### src/rtl/apu_i2s.sv
// APU mixer sample to I2S serializer, mono source duplicated to both channels.
// Define APU_I2S_AVG_EN to box-average each frame window instead of point sampling.
module apu_i2s #(
  parameter int BCLK_DIV = 8
) (
  input  logic       clk,
  input  logic       n_reset,
  input  logic       en,
  input  logic [7:0] in,
  output logic       bclk,
  output logic       lrclk,
  output logic       sdata,
  output logic       sample_stb
);

  localparam int DW = $clog2(BCLK_DIV);
  localparam int SH = $clog2(64 * BCLK_DIV);
  localparam int AW = 8 + SH;

  logic [DW-1:0] div_q, div_d;
  logic          bclk_q, bclk_d;
  logic [4:0]    slot_q, slot_d;
  logic          lrclk_q, lrclk_d;
  logic          stb_q, stb_d;
  logic [31:0]   sr_q, sr_d;

  logic          tick;
  logic          fall;
  logic          load;
  logic [4:0]    slot_inc;
  logic [7:0]    s_c;
  logic [15:0]   word_c;

  assign tick     = en && (div_q == DW'(BCLK_DIV - 1));
  assign fall     = tick && bclk_q;
  assign load     = fall && (slot_q == 5'd0);
  assign slot_inc = slot_q + 5'd1;

`ifdef APU_I2S_AVG_EN
  logic [AW-1:0] acc_q, acc_d;

  // Window restarts with the load clk's own sample.
  always_comb begin
    acc_d = acc_q + AW'(in);
    if (!en) begin
      acc_d = '0;
    end else if (load) begin
      acc_d = AW'(in);
    end
  end

  always_ff @(posedge clk or negedge n_reset) begin
    if (!n_reset) begin
      acc_q <= '0;
    end else begin
      acc_q <= acc_d;
    end
  end

  assign s_c = acc_q[AW-1 -: 8];
`else
  assign s_c = in;
`endif

  assign word_c = {s_c - 8'h80, 8'h00};

  always_comb begin
    div_d   = div_q;
    bclk_d  = bclk_q;
    slot_d  = slot_q;
    lrclk_d = lrclk_q;
    stb_d   = 1'b0;
    sr_d    = sr_q;
    if (!en) begin
      div_d   = '0;
      bclk_d  = 1'b0;
      slot_d  = 5'd0;
      lrclk_d = 1'b0;
      sr_d    = '0;
    end else begin
      div_d = tick ? '0 : div_q + DW'(1);
      if (tick) begin
        bclk_d = ~bclk_q;
      end
      if (fall) begin
        slot_d  = slot_inc;
        lrclk_d = slot_inc[4];
        sr_d    = load ? {word_c, word_c}
                       : {sr_q[30:0], 1'b0};
      end
      stb_d = load;
    end
  end

  always_ff @(posedge clk or negedge n_reset) begin
    if (!n_reset) begin
      div_q   <= '0;
      bclk_q  <= 1'b0;
      slot_q  <= 5'd0;
      lrclk_q <= 1'b0;
      stb_q   <= 1'b0;
      sr_q    <= '0;
    end else begin
      div_q   <= div_d;
      bclk_q  <= bclk_d;
      slot_q  <= slot_d;
      lrclk_q <= lrclk_d;
      stb_q   <= stb_d;
      sr_q    <= sr_d;
    end
  end

  assign bclk       = bclk_q;
  assign lrclk      = lrclk_q;
  assign sdata      = sr_q[31];
  assign sample_stb = stb_q;

endmodule

### config.mk
export PLATFORM = asap7
export DESIGN_NAME = apu_i2s
export DESIGN_NICKNAME = d
export VERILOG_FILES = /design/src/rtl/apu_i2s.sv
export SDC_FILE = /design/constraint.sdc
export NUM_CORES = 1
export LEC_CHECK = 0
export BUFFER_PORTS_ARGS = -buffer_cell BUFx2_ASAP7_75t_R
export CAP_MARGIN = 15
export CORE_ASPECT_RATIO = 1.5
export CORE_MARGIN = 1
export CORE_UTILIZATION = 45
export CORNER = BC
export CTS_BUF_LIST = BUFx8_ASAP7_75t_R
export DETAILED_ROUTE_END_ITERATION = 6
export GPL_ROUTABILITY_DRIVEN = 0
export SYNTH_ARGS = -nofsm -noshare
export SYNTH_HDL_FRONTEND = slang
export SYNTH_SLANG_ARGS = --single-unit
### constraint.sdc
# times in ps, capacitances in fF
create_clock -name clk -period 276 [get_ports clk]
set_input_delay 55.2 -clock clk [delete_from_list [all_inputs] [get_ports clk]]
set_output_delay 55.2 -clock clk [all_outputs]
set_load 10 [all_outputs]
## After elaboration in Yosys (flattened, before gate mapping)

Cells that the tools add are included.

| storage, ports and cells | value |
|---|---|
| flip-flop bits (word level) | 43 |
| input bits | 11 |
| output and inout bits | 4 |
| logic and storage cells | 29 |

| operators by class | value |
|---|---|
| $add $sub $neg | 3 |
| eq/ne operators | 3 |
| multiplexer cells | 12 |
| bitwise logic cells | 1 |
| reduce and logical (&&, ||, !) cells | 4 |

Operators with widths:

| kind | number |
|---|---|
| $mux W32 | 3 |
| $mux W5 | 2 |
| $sub A8 B8 Y8 const B | 1 |
| $mux W3 | 2 |
| $add A5 B1 Y5 const B | 1 |
| $logic_not A5 Y1 | 1 |
| $mux W1 | 5 |
| $ne A2 B1 Y1 const B | 2 |
| $add A3 B1 Y3 const B | 1 |
| $eq A3 B3 Y1 const B | 1 |
| $logic_and A1 B1 Y1 | 3 |
| $not A1 Y1 | 1 |

## Logic depth before layout (Yosys ltp)

Gate-level depths: netlist of the first run.

| depth | value |
|---|---|
| depth after elaboration | 7 |
| gate-level depth with buffers | 5 |
| depth with buffers taken out | 3 |

## Worst setup path before layout of the first run

OpenSTA, ideal clock, no wires.

| path | value |
|---|---|
| path kind | register -> register |
| from | register div_q[0] |
| to | register sr_q[16] |
| setup time | 15.6 ps |
| data arrival time | 154.7 ps |
| data required time | 260.4 ps |
| setup slack | 105.7 ps |
| stages on the path, launching flop included | 6 |
| path buffers | 2 |
| period minus slack after synthesis | 170.3 ps |
| cell sequence | DFFASRHQNx1 OR4x1 BUFx6f OR3x1 BUFx3 OAI22x1 |

| between the ends | value |
|---|---|
| longest elaborated chain between the ends | 7 |
| elaborated cells on any way between the ends | 8 |
| classes of those cells | eq/ne: 2; mux: 3; reduce/logical: 3 |

RTL lines:

| item | RTL line | RTL |
|---|---|---|
| start: declaration | 20 | `logic [DW-1:0] div_q, div_d;` |
| start signal: assignment | 104 | `div_q <= div_d;` |
| $eq A3 B3 Y1 * | 34 | `assign tick = en && (div_q == DW'(BCLK_DIV - 1));` |
| $logic_and A1 B1 Y1 * | 34 |  |
| $logic_and A1 B1 Y1 * | 35 | `assign fall = tick && bclk_q;` |
| $logic_and A1 B1 Y1 | 36 | `assign load = fall && (slot_q == 5'd0);` |
| $mux W32 | 88 | `sr_d = load ? {word_c, word_c}` |
| $mux W32 | 85 | `if (fall) begin` |
| $mux W32 | 74 | `if (!en) begin` |
| end signal: assignment | 109 | `sr_q <= sr_d;` |
| end: declaration | 25 | `logic [31:0] sr_q, sr_d;` |

Every way passes the cells marked *; elsewhere a longest branch is shown, timed or not. The select of a mux whose other input is x is not followed.
A chain may end at the register's enable or synchronous reset.

## Worst setup path in the final report of the first run

| path | value |
|---|---|
| from | register div_q[0] |
| to | register slot_q[4] |

| between the ends | value |
|---|---|
| longest elaborated chain between the ends | 4 |

RTL lines:

| item | RTL line | RTL |
|---|---|---|
| $eq A3 B3 Y1 | 34 |  |
| $logic_and A1 B1 Y1 | 34 |  |
| $logic_and A1 B1 Y1 | 35 |  |
| $ne A2 B1 Y1 (no line) | - |  |
| end signal: assignment | 106 | `slot_q <= slot_d;` |
| end: declaration | 22 | `logic [4:0] slot_q, slot_d;` |

No other way between the ends.

==> results of run 1 <==
==> per-layer routing <==
layer	vias to the layer above	share of wire [%]
M7	-	0
M4	16	4.9
M5	0	4.0
M2	926	37
M3	53	54
M6	0	0
M1	612	-
==> power by group <==
group	leakage [nW]	switching (mW)	internal, mW
sequential	3.40	0.00218	0.104
combinational	7.68	0.0149	0.00595
clock	0.962	0.0637	0.0999
==> worst paths after layout <==
check                          from  cells past startpoint  slack, ps    endpoint
max in group asynchronous   n_reset                      1        217  sample_stb
hold reg to reg             sr_q[8]                      1         39     sr_q[8]
setup / recovery           div_q[0]                      4         71   slot_q[4]
setup reg to reg           div_q[0]                      4         71   slot_q[4]
hold / removal              n_reset                      1         38    sr_q[11]
min in group clk            sr_q[8]                      1         39     sr_q[8]
==> Yosys cell counts, types with 2 or more instances <==
master	number	share of area, %
AND2x2	3	1.0
AND3x1	4	1.4
AND4x1	4	1.6
AND4x2	8	3.7
AO32x1	2	0.93
BUFx2	6	1.7
BUFx3	2	0.70
BUFx6f	3	1.7
DFFASRHQNx1	34	51
INVx1	20	3.5
NAND2x1	17	5.9
NAND3x1	3	1.9
NOR3x1	2	1.3
OAI21x1	6	2.8
OAI22x1	8	4.6
OR3x1	15	5.2
OR4x1	10	4.1
OR5x1	3	1.4
XOR2x2	2	1.3
==> cells by family after synthesis <==
logic type,share of synthesized area [%]
and+or+nand+nor,29.3
DFF,51.2
buffers and inverters,8.12
AOI/OAI and AO/OA,9.91
xor gates and xnor gates,1.28
other,0.174
==> final cells by class <==
class	instances	area (um^2)	share of cell area, %
inverter	20	0.875	2.93
multi-input combinational	92	10.2	34.1
sequential	34	12.9	43.2
clock buffer	6	1.05	3.52
tie	34	1.49	4.98
tap	66	1.92	6.45
timing repair buffer	17	1.34	4.49
clock inverter	2	0.102	0.342
==> cells in the final DEF, fill, tap and decap left out, types with 4 or more instances in the layout <==
cell         Yosys  routed
AND4x1           4       4
OR3x1           15      15
BUFx8            0       6
TIEHIx1          1      34
OR4x1           10      10
AND3x1           4       4
BUFx2            6      14
NAND2x1         17      17
DFFASRHQNx1     34      34
AND4x2           8       8
INVx1           20      21
OAI21x1          6       6
OAI22x1          8       8
==> registers in the layout, indices dropped and copies added, names as in the netlist <==
| name | flops |
|---|---|
| slot_q | 5 |
| bclk | 1 |
| div_q | 3 |
| sr_q | 24 |
| sample_stb | 1 |
==> key figures, run 1 <==
Global routing
  • Most used routing layer: M3
  • First-pass GRT wire length: slightly above 700 um
  • GR Util M4: under 10%
  • Largest net degree at the start of global routing: 35
  • GR Util M3: roughly 14%
  • Remaining Overflow, GRT: 0
  • M2 GRT Util: between 10% and 20%
  • Gr usage total: ~6.2%
  • Number of global-route vias before repair: 1,591

CTS
  • Worst skew pair latency: about 35 ps
  • TritonCTS clock tree: built
  • CTS resizes: 0
  • Clock transition at path regs: 11 ps
  • CTS Buffer Depth: 2
  • Setup Buffers After CTS: 0
  • CTS HTree Levels: 2
  • Clock sink count: 34
  • CTS Buf Count: 5
  • # hold bufs at CTS: 0
  • Clk root buf: BUFx8

Floorplan
  • Initial Utilization: 46.7%
  • Die Wd: 8.10 um
  • Num rows: 33
  • I/O pin count: 15
  • Die area: approximately 90 um^2
  • Core Area: between 50 and 60 um^2
  • Die Ht: about 11 um

Synth
  • Sequential share of the synthesized area: ~50%
  • Avg Cell Area, Syn: ~0.16 um^2
  • Mapped Area: about 25 um^2
  • Seq cells post-synth: 34
  • Ys Warns: 1
  • Asr flop ratio synth: 100%
  • Main synth FF type: DFFASRHQNx1
  • Yosys cell types: 26
  • Syn Inst Count: 159

Drt
  • Routed Antenna Nets: 0
  • # DRC: 0
  • Vias per Instance: between 5 and 6
  • Routed length on M2: between 150 and 200 um
  • Drt total wl: between 400 and 500 um
  • Initial DRC count: 36
  • M4 wire length: 21 um
  • DR vias: 1,607
  • Drt wl/cell: around 1.6 um
  • 1st-pass router iterations: 2
  • Detailed-routed wire length on M3: 228 um

Setup path
  • WP data required: 298 ps
  • Crit end category: flip-flop
  • Crit Path Category: reg -> reg
  • Worst path arrival time: between 200 and 250 ps
  • CP bufs+invs: 1
  • Critical Path Fanout Max: 31
  • Slowest stage delay, CP: roughly 55 ps
  • Delay-heaviest family, CP: simple AND/OR/NAND/NOR gates
  • CP startpoint kind: flip-flop
  • CP max stage cell: DFFASRHQNx1
  • Cell Chain, Critical Path: OR4x1, BUFx6f, OR5x1, OAI21x1

Layout
  • Area Growth Syn to Fin: 18.7%
  • Layout Utilization: between 50% and 60%
  • # fillers: about 280
  • # diodes: 0
  • Share of cells above drive strength 1: between 20% and 30%
  • Fin nets: around 220
  • Cell Count, Final, Fillers Out: approximately 270
  • Finished Cell Area: between 20 and 30 um^2

Pwr
  • VDD IR max: around 3.0 mV
  • PwrDens: about 9700 mW/mm^2
  • Pleak: between 10 and 15 nW
  • Overall Power: 0.291 mW

Hold path
  • Hold/Removal Path Class: in -> async

Placement
  • Placed insts: 263
  • Post-DP Area: roughly 29 um^2
  • DP HPWL: ~300 um
  • Setup WS pre-CTS: about 75 ps
  • PortBufs: 14

STA
  • Worst Skew: ~1.6 ps
  • Final period utilization: between 70% and 80%
  • Fin Setup TNS: 0 ps
  • Slew Viols, Final: 0
  • Final Critical Period: 205 ps
  • RSZ-0062 raised after global routing: no
  • F_max: between 4000 and 5000 MHz
  • Hold Slack: between 30 and 40 ps
  • Slew Limit Headroom: 66.0%
  • Fin. Hold Viols: 0
  • Worst-Margin Slew: about 110 ps
  • # setup viols final: 0
  • Worst Setup Slack, final: approximately 71 ps

Run status
  • Run status: finished clean

Flow run
  • Max-capacitance violation count: 0
Note: power is estimated with default switching activity, not from simulation.
==> run 2: changes to the inputs <==
Settings changed: ABC_AREA set to 1.
Clock period 276 ps to 210 ps, I/O delays scaled along.
==> key figures, run 2 <==
CTS
  • Clk root buf: BUFx8
  • CTS Buffer Depth: 2 (unchanged)
  • # hold bufs at CTS: 0 (unchanged)
  • CTS Buf Count: 5 (unchanged)
  • Setup Buffers After CTS: 0 (unchanged)
  • Worst skew pair latency: 35 ps (about the same)
  • CTS HTree Levels: 2 (unchanged)
  • CTS resizes: 0 (unchanged)
  • TritonCTS clock tree: built
  • Clock sink count: 34 (unchanged)
  • Clock transition at path regs: 11 ps (about the same)

Synth
  • Synth top area share: 46.9% (-4.3 points)
  • Commonest cells post-synth: 34 x DFFASRHQNx1, 32 x AOI21x1, 32 x NAND2x1
  • Seq cells post-synth: 34 (unchanged)
  • Syn Inst Count: 177 (+11%)
  • Mapped Area: 27.5 um^2 (+9.2%)
  • Yosys cell types: 23 (-12%)
  • Main area contributors after synthesis: DFFASRHQNx1 47%, AOI21x1 14%, NAND2x1 10%
  • XOR/XNOR Fraction of Synth Area: 1.17% (-0.11 points)
  • Cell taking the most area after synthesis: DFFASRHQNx1
  • Ys Warns: 1 (unchanged)
  • Area share of and/or/nand/nor cells after synthesis: 24.0% (-5.3 points)
  • Sequential share of the synthesized area: 46.9% (-4.3 points)
  • Avg Cell Area, Syn: 0.155 um^2 (-1.9%)
  • Asr flop ratio synth: 100% (unchanged)
  • Largest family of logic cells by synthesized area: simple AND/OR/NAND/NOR gates
  • Most common cell in the synthesized netlist: DFFASRHQNx1
  • Post-synthesis compound-gate area fraction: 21.5% (+12 points)
  • Adder-cell share of the synthesized area: 0% (unchanged)
  • Main synth FF type: DFFASRHQNx1

Global routing
  • Number of global-route vias before repair: 1,651 (+3.8%)
  • Gr usage total: 5.92% (-0.30 points)
  • Remaining Overflow, GRT: 0 (unchanged)
  • Largest net degree at the start of global routing: 35 (unchanged)
  • First-pass GRT wire length: 735 um (+1.9%)

Drt
  • Detailed-routed wire length on M3: 248 um (+8.8%)
  • # DRC: 0 (unchanged)
  • M4 wire length: 22 um (+4.8%)
  • Routed length on M2: 144 um (-8.3%)
  • DR vias: 1,566 (-2.6%)
  • 1st-pass router iterations: 3 (+1)
  • Vias per Instance: 5.29 (-11%)
  • Initial DRC count: 14 (-61%)
  • Routed Antenna Nets: 0 (unchanged)
  • Drt total wl: 426 um (+0.24%)
  • Drt wl/cell: 1.44 um (-8.2%)

STA
  • RSZ-0062 raised after global routing: no
  • Worst-Margin Slew: 112 ps (+3.36 ps)
  • # setup viols final: 0 (unchanged)
  • Slew Limit Headroom: 64.9% (-1.1 points)
  • Final period utilization: 91.8% (+17 points)
  • Fin Setup TNS: 0 ps (unchanged)
  • Slew Viols, Final: 0 (unchanged)
  • Fin. Hold Viols: 0 (unchanged)
  • F_max: 5190 MHz (+6.6%)
  • Final Critical Period: 193 ps (-12.7 ps)
  • Worst Skew: 1.75 ps (+0.140 ps)

Setup path
  • Delay-heaviest family, CP: simple AND/OR/NAND/NOR gates
  • Critical Path Fanout Max: 17 (-45%)
  • Cell Chain, Critical Path: NOR2x1, NAND2x2, NAND2x2, NAND2x1, AOI21x1, AOI21x1
  • Crit end category: flip-flop
  • Crit Path Category: reg -> reg
  • CP bufs+invs: 0 (-1)
  • Worst path arrival time: 213 ps (-13 ps)
  • Slowest stage delay, CP: 57 ps (+2 ps)
  • R2R setup slack: 17 ps (-53 ps)
  • WP data required: 231 ps (-67 ps)
  • CP max stage cell: DFFASRHQNx1
  • CP startpoint kind: flip-flop

Layout
  • Largest register by flop count: sr_q
  • Finished Cell Area: 32.5 um^2 (+8.8%)
  • Layout Utilization: 54.4% (-0.98 points)
  • Most frequent cells in the layout: 34 x DFFASRHQNx1, 34 x TIEHIx1, 32 x NAND2x1, 32 x AOI21x1, 24 x INVx1
  • Largest registers: sr_q (24), slot_q (5), div_q (3)
  • Max reg flops: 24 (unchanged)
  • Share of cells above drive strength 1: 18.6% (-1.4 points)
  • # diodes: 0 (unchanged)
  • Area Growth Syn to Fin: 18.3%
  • Fin nets: 238 (+11%)

Flow run
  • Max-capacitance violation count: 0 (unchanged)

Pwr
  • Pleak: 14.0 nW (+16%)
  • VDD IR max: 2.78 mV (-6.8%)
  • Overall Power: 0.393 mW (+35%)
  • PwrDens: 12,100 mW/mm^2 (+24%)

Placement
  • DP HPWL: 324 um (+6.5%)
  • Post-DP Area: 31.4 um^2 (+9.6%)
  • PortBufs: 14 (unchanged)

Floorplan
  • Die Ht: 11.6 um (+3.7%)
  • Initial Utilization: 46.0% (-0.69 points)
  • Die Wd: 8.38 um (+3.4%)
  • Core Area: 59.7 um^2 (+11%)
  • I/O pin count: 15 (unchanged)
  • Die area: 96.9 um^2 (+7.2%)
  • Num rows: 35 (+6.1%)

Hold path
  • Hold/Removal Path Class: in -> reg

Run status
  • Run status: finished clean
==> run 2: cell families (layout without fill, tap and decap cells) <==
| kind of cell | count (synthesis) | after routing |
|---|---|---|
| buf+inv | 30 | 46 |
| flops | 34 | 34 |
| compound gates | 49 | 49 |
| xor+xnor | 2 | 2 |
| other cells | 1 | 34 |
| simple gates | 61 | 61 |
==> run 2: final timing paths <==
kind	cells past startpoint	start	to
hold reg to reg	1	sr_q[15]	sr_q[16]
min in group asynchronous	1	n_reset	slot_q[4]
hold / removal	3	in[2]	sr_q[26]
max in group asynchronous	1	n_reset	sr_q[31]
setup / recovery	6	div_q[0]	sr_q[8]
setup reg to reg	6	div_q[0]	sr_q[8]
==> run 2: power by group <==
part | internal (mW) | total, mW | leakage, nW | switching, mW
Sequential | 0.143 | 0.147 | 3.44 | 0.00426
Clock | 0.129 | 0.206 | 0.913 | 0.0775
Combinational | 0.00872 | 0.0397 | 9.65 | 0.0309
==> run 2: worst min-delay path: cells and delay by family <==
kind | cells | cell delay (ps)
simple gates | 1 | 5
compound gates | 1 | 7
buf+inv | 1 | 13
==> run 2: area by class of cell <==
cell class	count	area, um^2
Clock buffer	6	1.05
Fill cell	331	27.2
Inverter	25	1.11
Multi-Input combinational cell	112	12.8
Sequential cell	34	12.9
Tap cell	70	2.04
Tie cell	34	1.49
Timing Repair Buffer	15	1.11
==> run 2: routing by layer <==
layer / up-vias / global-route usage (%) / part of all wire [%]
M7: - / 0 / 0
M6: 0 / 0 / 0
M5: 0 / 1.77 / 2.3
M4: 13 / 1.93 / 5.2
M3: 45 / 13.2 / 58
M2: 883 / 11.9 / 34
M1: 625 / - / -
==> run 2: through the flow <==
step | cells | hold WS [ps] | setup WS, ps
global placement | 290 | 39.5 | 22.4
global route | 296 | 20.8 | 9.37
finish | 296 | 20.5 | 17.3
floorplan | 210 | 25.1 | 35.3
detailed placement | 290 | 40.0 | 19.0
CTS | 296 | 20.7 | 17.2
==> run 3: changes to the inputs <==
Settings changed: CORE_UTILIZATION 45 to 62, PLACE_DENSITY set to 0.83.
==> key figures, run 3 (same netlist as run 2, synthesis figures left out) <==
Setup path
  • CP bufs+invs: 0 (unchanged)
  • Crit Path Category: reg -> reg
  • Critical Path Fanout Max: 17 (unchanged)
  • Worst path arrival time: 216 ps (+2 ps)
  • Cell Chain, Critical Path: NOR2x1, NAND2x2, NAND2x2, NAND2x1, AOI21x1, AOI21x1
  • Delay-heaviest family, CP: simple AND/OR/NAND/NOR gates
  • WP data required: 231 ps (about the same)
  • CP startpoint kind: flip-flop
  • Slowest stage delay, CP: 58 ps (about the same)
  • Worst R2R Path Depth: 6 (unchanged)
  • CP max stage cell: DFFASRHQNx1
  • Crit. path cell count: 6 (unchanged)
  • Crit end category: flip-flop

Drt
  • Initial DRC count: 43 (+29)
  • Routed Antenna Nets: 0 (unchanged)
  • Vias per Instance: 5.74 (+8.6%)
  • DR vias: 1,643 (+4.9%)
  • M4 wire length: 30 um (+36%)
  • Detailed-routed wire length on M3: 228 um (-8.1%)
  • Drt wl/cell: 1.41 um (-1.8%)
  • 1st-pass router iterations: 2 (-1)
  • # DRC: 0 (unchanged)
  • Routed length on M2: 131 um (-9.0%)
  • Drt total wl: 404 um (-5.2%)

CTS
  • TritonCTS clock tree: built
  • CTS Buffer Depth: 2 (unchanged)
  • Clock sink count: 34 (unchanged)
  • Worst skew pair latency: 36 ps (about the same)
  • Setup Buffers After CTS: 0 (unchanged)
  • Clk root buf: BUFx8
  • CTS Buf Count: 5 (unchanged)
  • CTS resizes: 0 (unchanged)
  • CTS HTree Levels: 2 (unchanged)
  • # hold bufs at CTS: 0 (unchanged)
  • Clock transition at path regs: 12 ps (about the same)

STA
  • Worst Skew: 1.30 ps (-0.450 ps)
  • # setup viols final: 0 (unchanged)
  • Fin. Hold Viols: 0 (unchanged)
  • Final period utilization: 92.8% (+1.0 points)
  • RSZ-0062 raised after global routing: no
  • Slew Limit Headroom: 65.2% (+0.32 points)
  • F_max: 5130 MHz (-1.1%)
  • Worst-Margin Slew: 111 ps (-1.02 ps)
  • Fin Setup TNS: 0 ps (unchanged)
  • Slew Viols, Final: 0 (unchanged)
  • Worst Setup Slack, final: 15.2 ps (-2.10 ps)
  • Final Critical Period: 195 ps (+2.10 ps)
  • Hold Slack: 19.7 ps (-0.801 ps)

Layout
  • Cell Count, Final, Fillers Out: 286 (-3.4%)
  • Fin nets: 238 (unchanged)
  • # diodes: 0 (unchanged)
  • # fillers: 205 (-38%)
  • Largest register by flop count: sr_q
  • Largest registers: sr_q (24), slot_q (5), div_q (3)
  • Layout Utilization: 76.4% (+22 points)
  • Finished Cell Area: 32.3 um^2 (-0.58%)
  • Share of cells above drive strength 1: 18.9% (+0.28 points)
  • Max reg flops: 24 (unchanged)
  • Most frequent cells in the layout: 34 x DFFASRHQNx1, 34 x TIEHIx1, 32 x NAND2x1, 32 x AOI21x1, 25 x INVx1
  • Area Growth Syn to Fin: 17.6%

Placement
  • Placed insts: 278 (-4.1%)
  • DP HPWL: 316 um (-2.3%)
  • Post-DP Area: 31.1 um^2 (-0.93%)
  • Setup WS pre-CTS: 18.6 ps (-0.343 ps)
  • PortBufs: 14 (unchanged)

Run status
  • Run status: finished clean

Floorplan
  • Die Wd: 7.43 um (-11%)
  • Die area: 75.4 um^2 (-22%)
  • I/O pin count: 15 (unchanged)
  • Initial Utilization: 64.9% (+19 points)
  • Core Area: 42.3 um^2 (-29%)
  • Die Ht: 10.2 um (-12%)
  • Num rows: 29 (-17%)

Global routing
  • Gr usage total: 7.38% (+1.5 points)
  • First-pass GRT wire length: 720 um (-2.0%)
  • Number of global-route vias before repair: 1,633 (-1.1%)
  • Remaining Overflow, GRT: 0 (unchanged)
  • Largest net degree at the start of global routing: 35 (unchanged)

Pwr
  • PwrDens: 12,500 mW/mm^2 (+3.0%)
  • Overall Power: 0.402 mW (+2.4%)
  • Pleak: 14.1 nW (+0.82%)
  • VDD IR max: 8.87 mV (+220%)

Flow run
  • Max-capacitance violation count: 0 (unchanged)

Hold path
  • Hold path depth: 3 (unchanged)
  • Hold/Removal Path Class: in -> reg
==> run 3: cell count changes in the layout (fill, tap and decap cells not counted), sizes merged <==
cell  change
INV       +2
==> run 3: worst paths after layout <==
kind                                   to  slack (ps)  startpoint
worst max-delay path              sr_q[8]          15    div_q[0]
worst min-delay path             sr_q[30]          20       in[6]
worst max register to register    sr_q[8]          15    div_q[0]
worst min register to register   sr_q[16]          40    sr_q[15]
max in group asynchronous        sr_q[17]         163     n_reset
min in group asynchronous       slot_q[3]          24     n_reset
==> run 3: report_power, final <==
part           leakage (nW)  switching (mW)  internal [mW]  total (mW)
Sequential             3.44         0.00440          0.143       0.147
Combinational          9.71          0.0308        0.00919      0.0400
Clock                 0.962          0.0840          0.131       0.215
==> run 3: per-layer routing <==
layer  up-vias  part of all wire, %  track usage, %
M3          76                   56            16.5
M6           0                    0               0
M2         927                   32            13.8
M5           0                  3.5            3.01
M7           -                    0               0
M1         627                    -               -
M4          13                  7.4            2.57
==> run 3: cell type report <==
class	count	area, um^2	share of cell area [%]
Clock buffer	6	1.05	3.25
Clock inverter	2	0.102	0.316
Inverter	25	1.11	3.43
Multi-Input combinational cell	112	12.8	39.6
Sequential cell	34	12.9	39.9
Tap cell	58	1.69	5.24
Tie cell	34	1.49	4.60
Timing Repair Buffer	15	1.17	3.61
==> run 3: worst min-delay path: stages <==
cell and delay (ps):
BUFx2 13, AOI21x1 7, NAND2x1 5
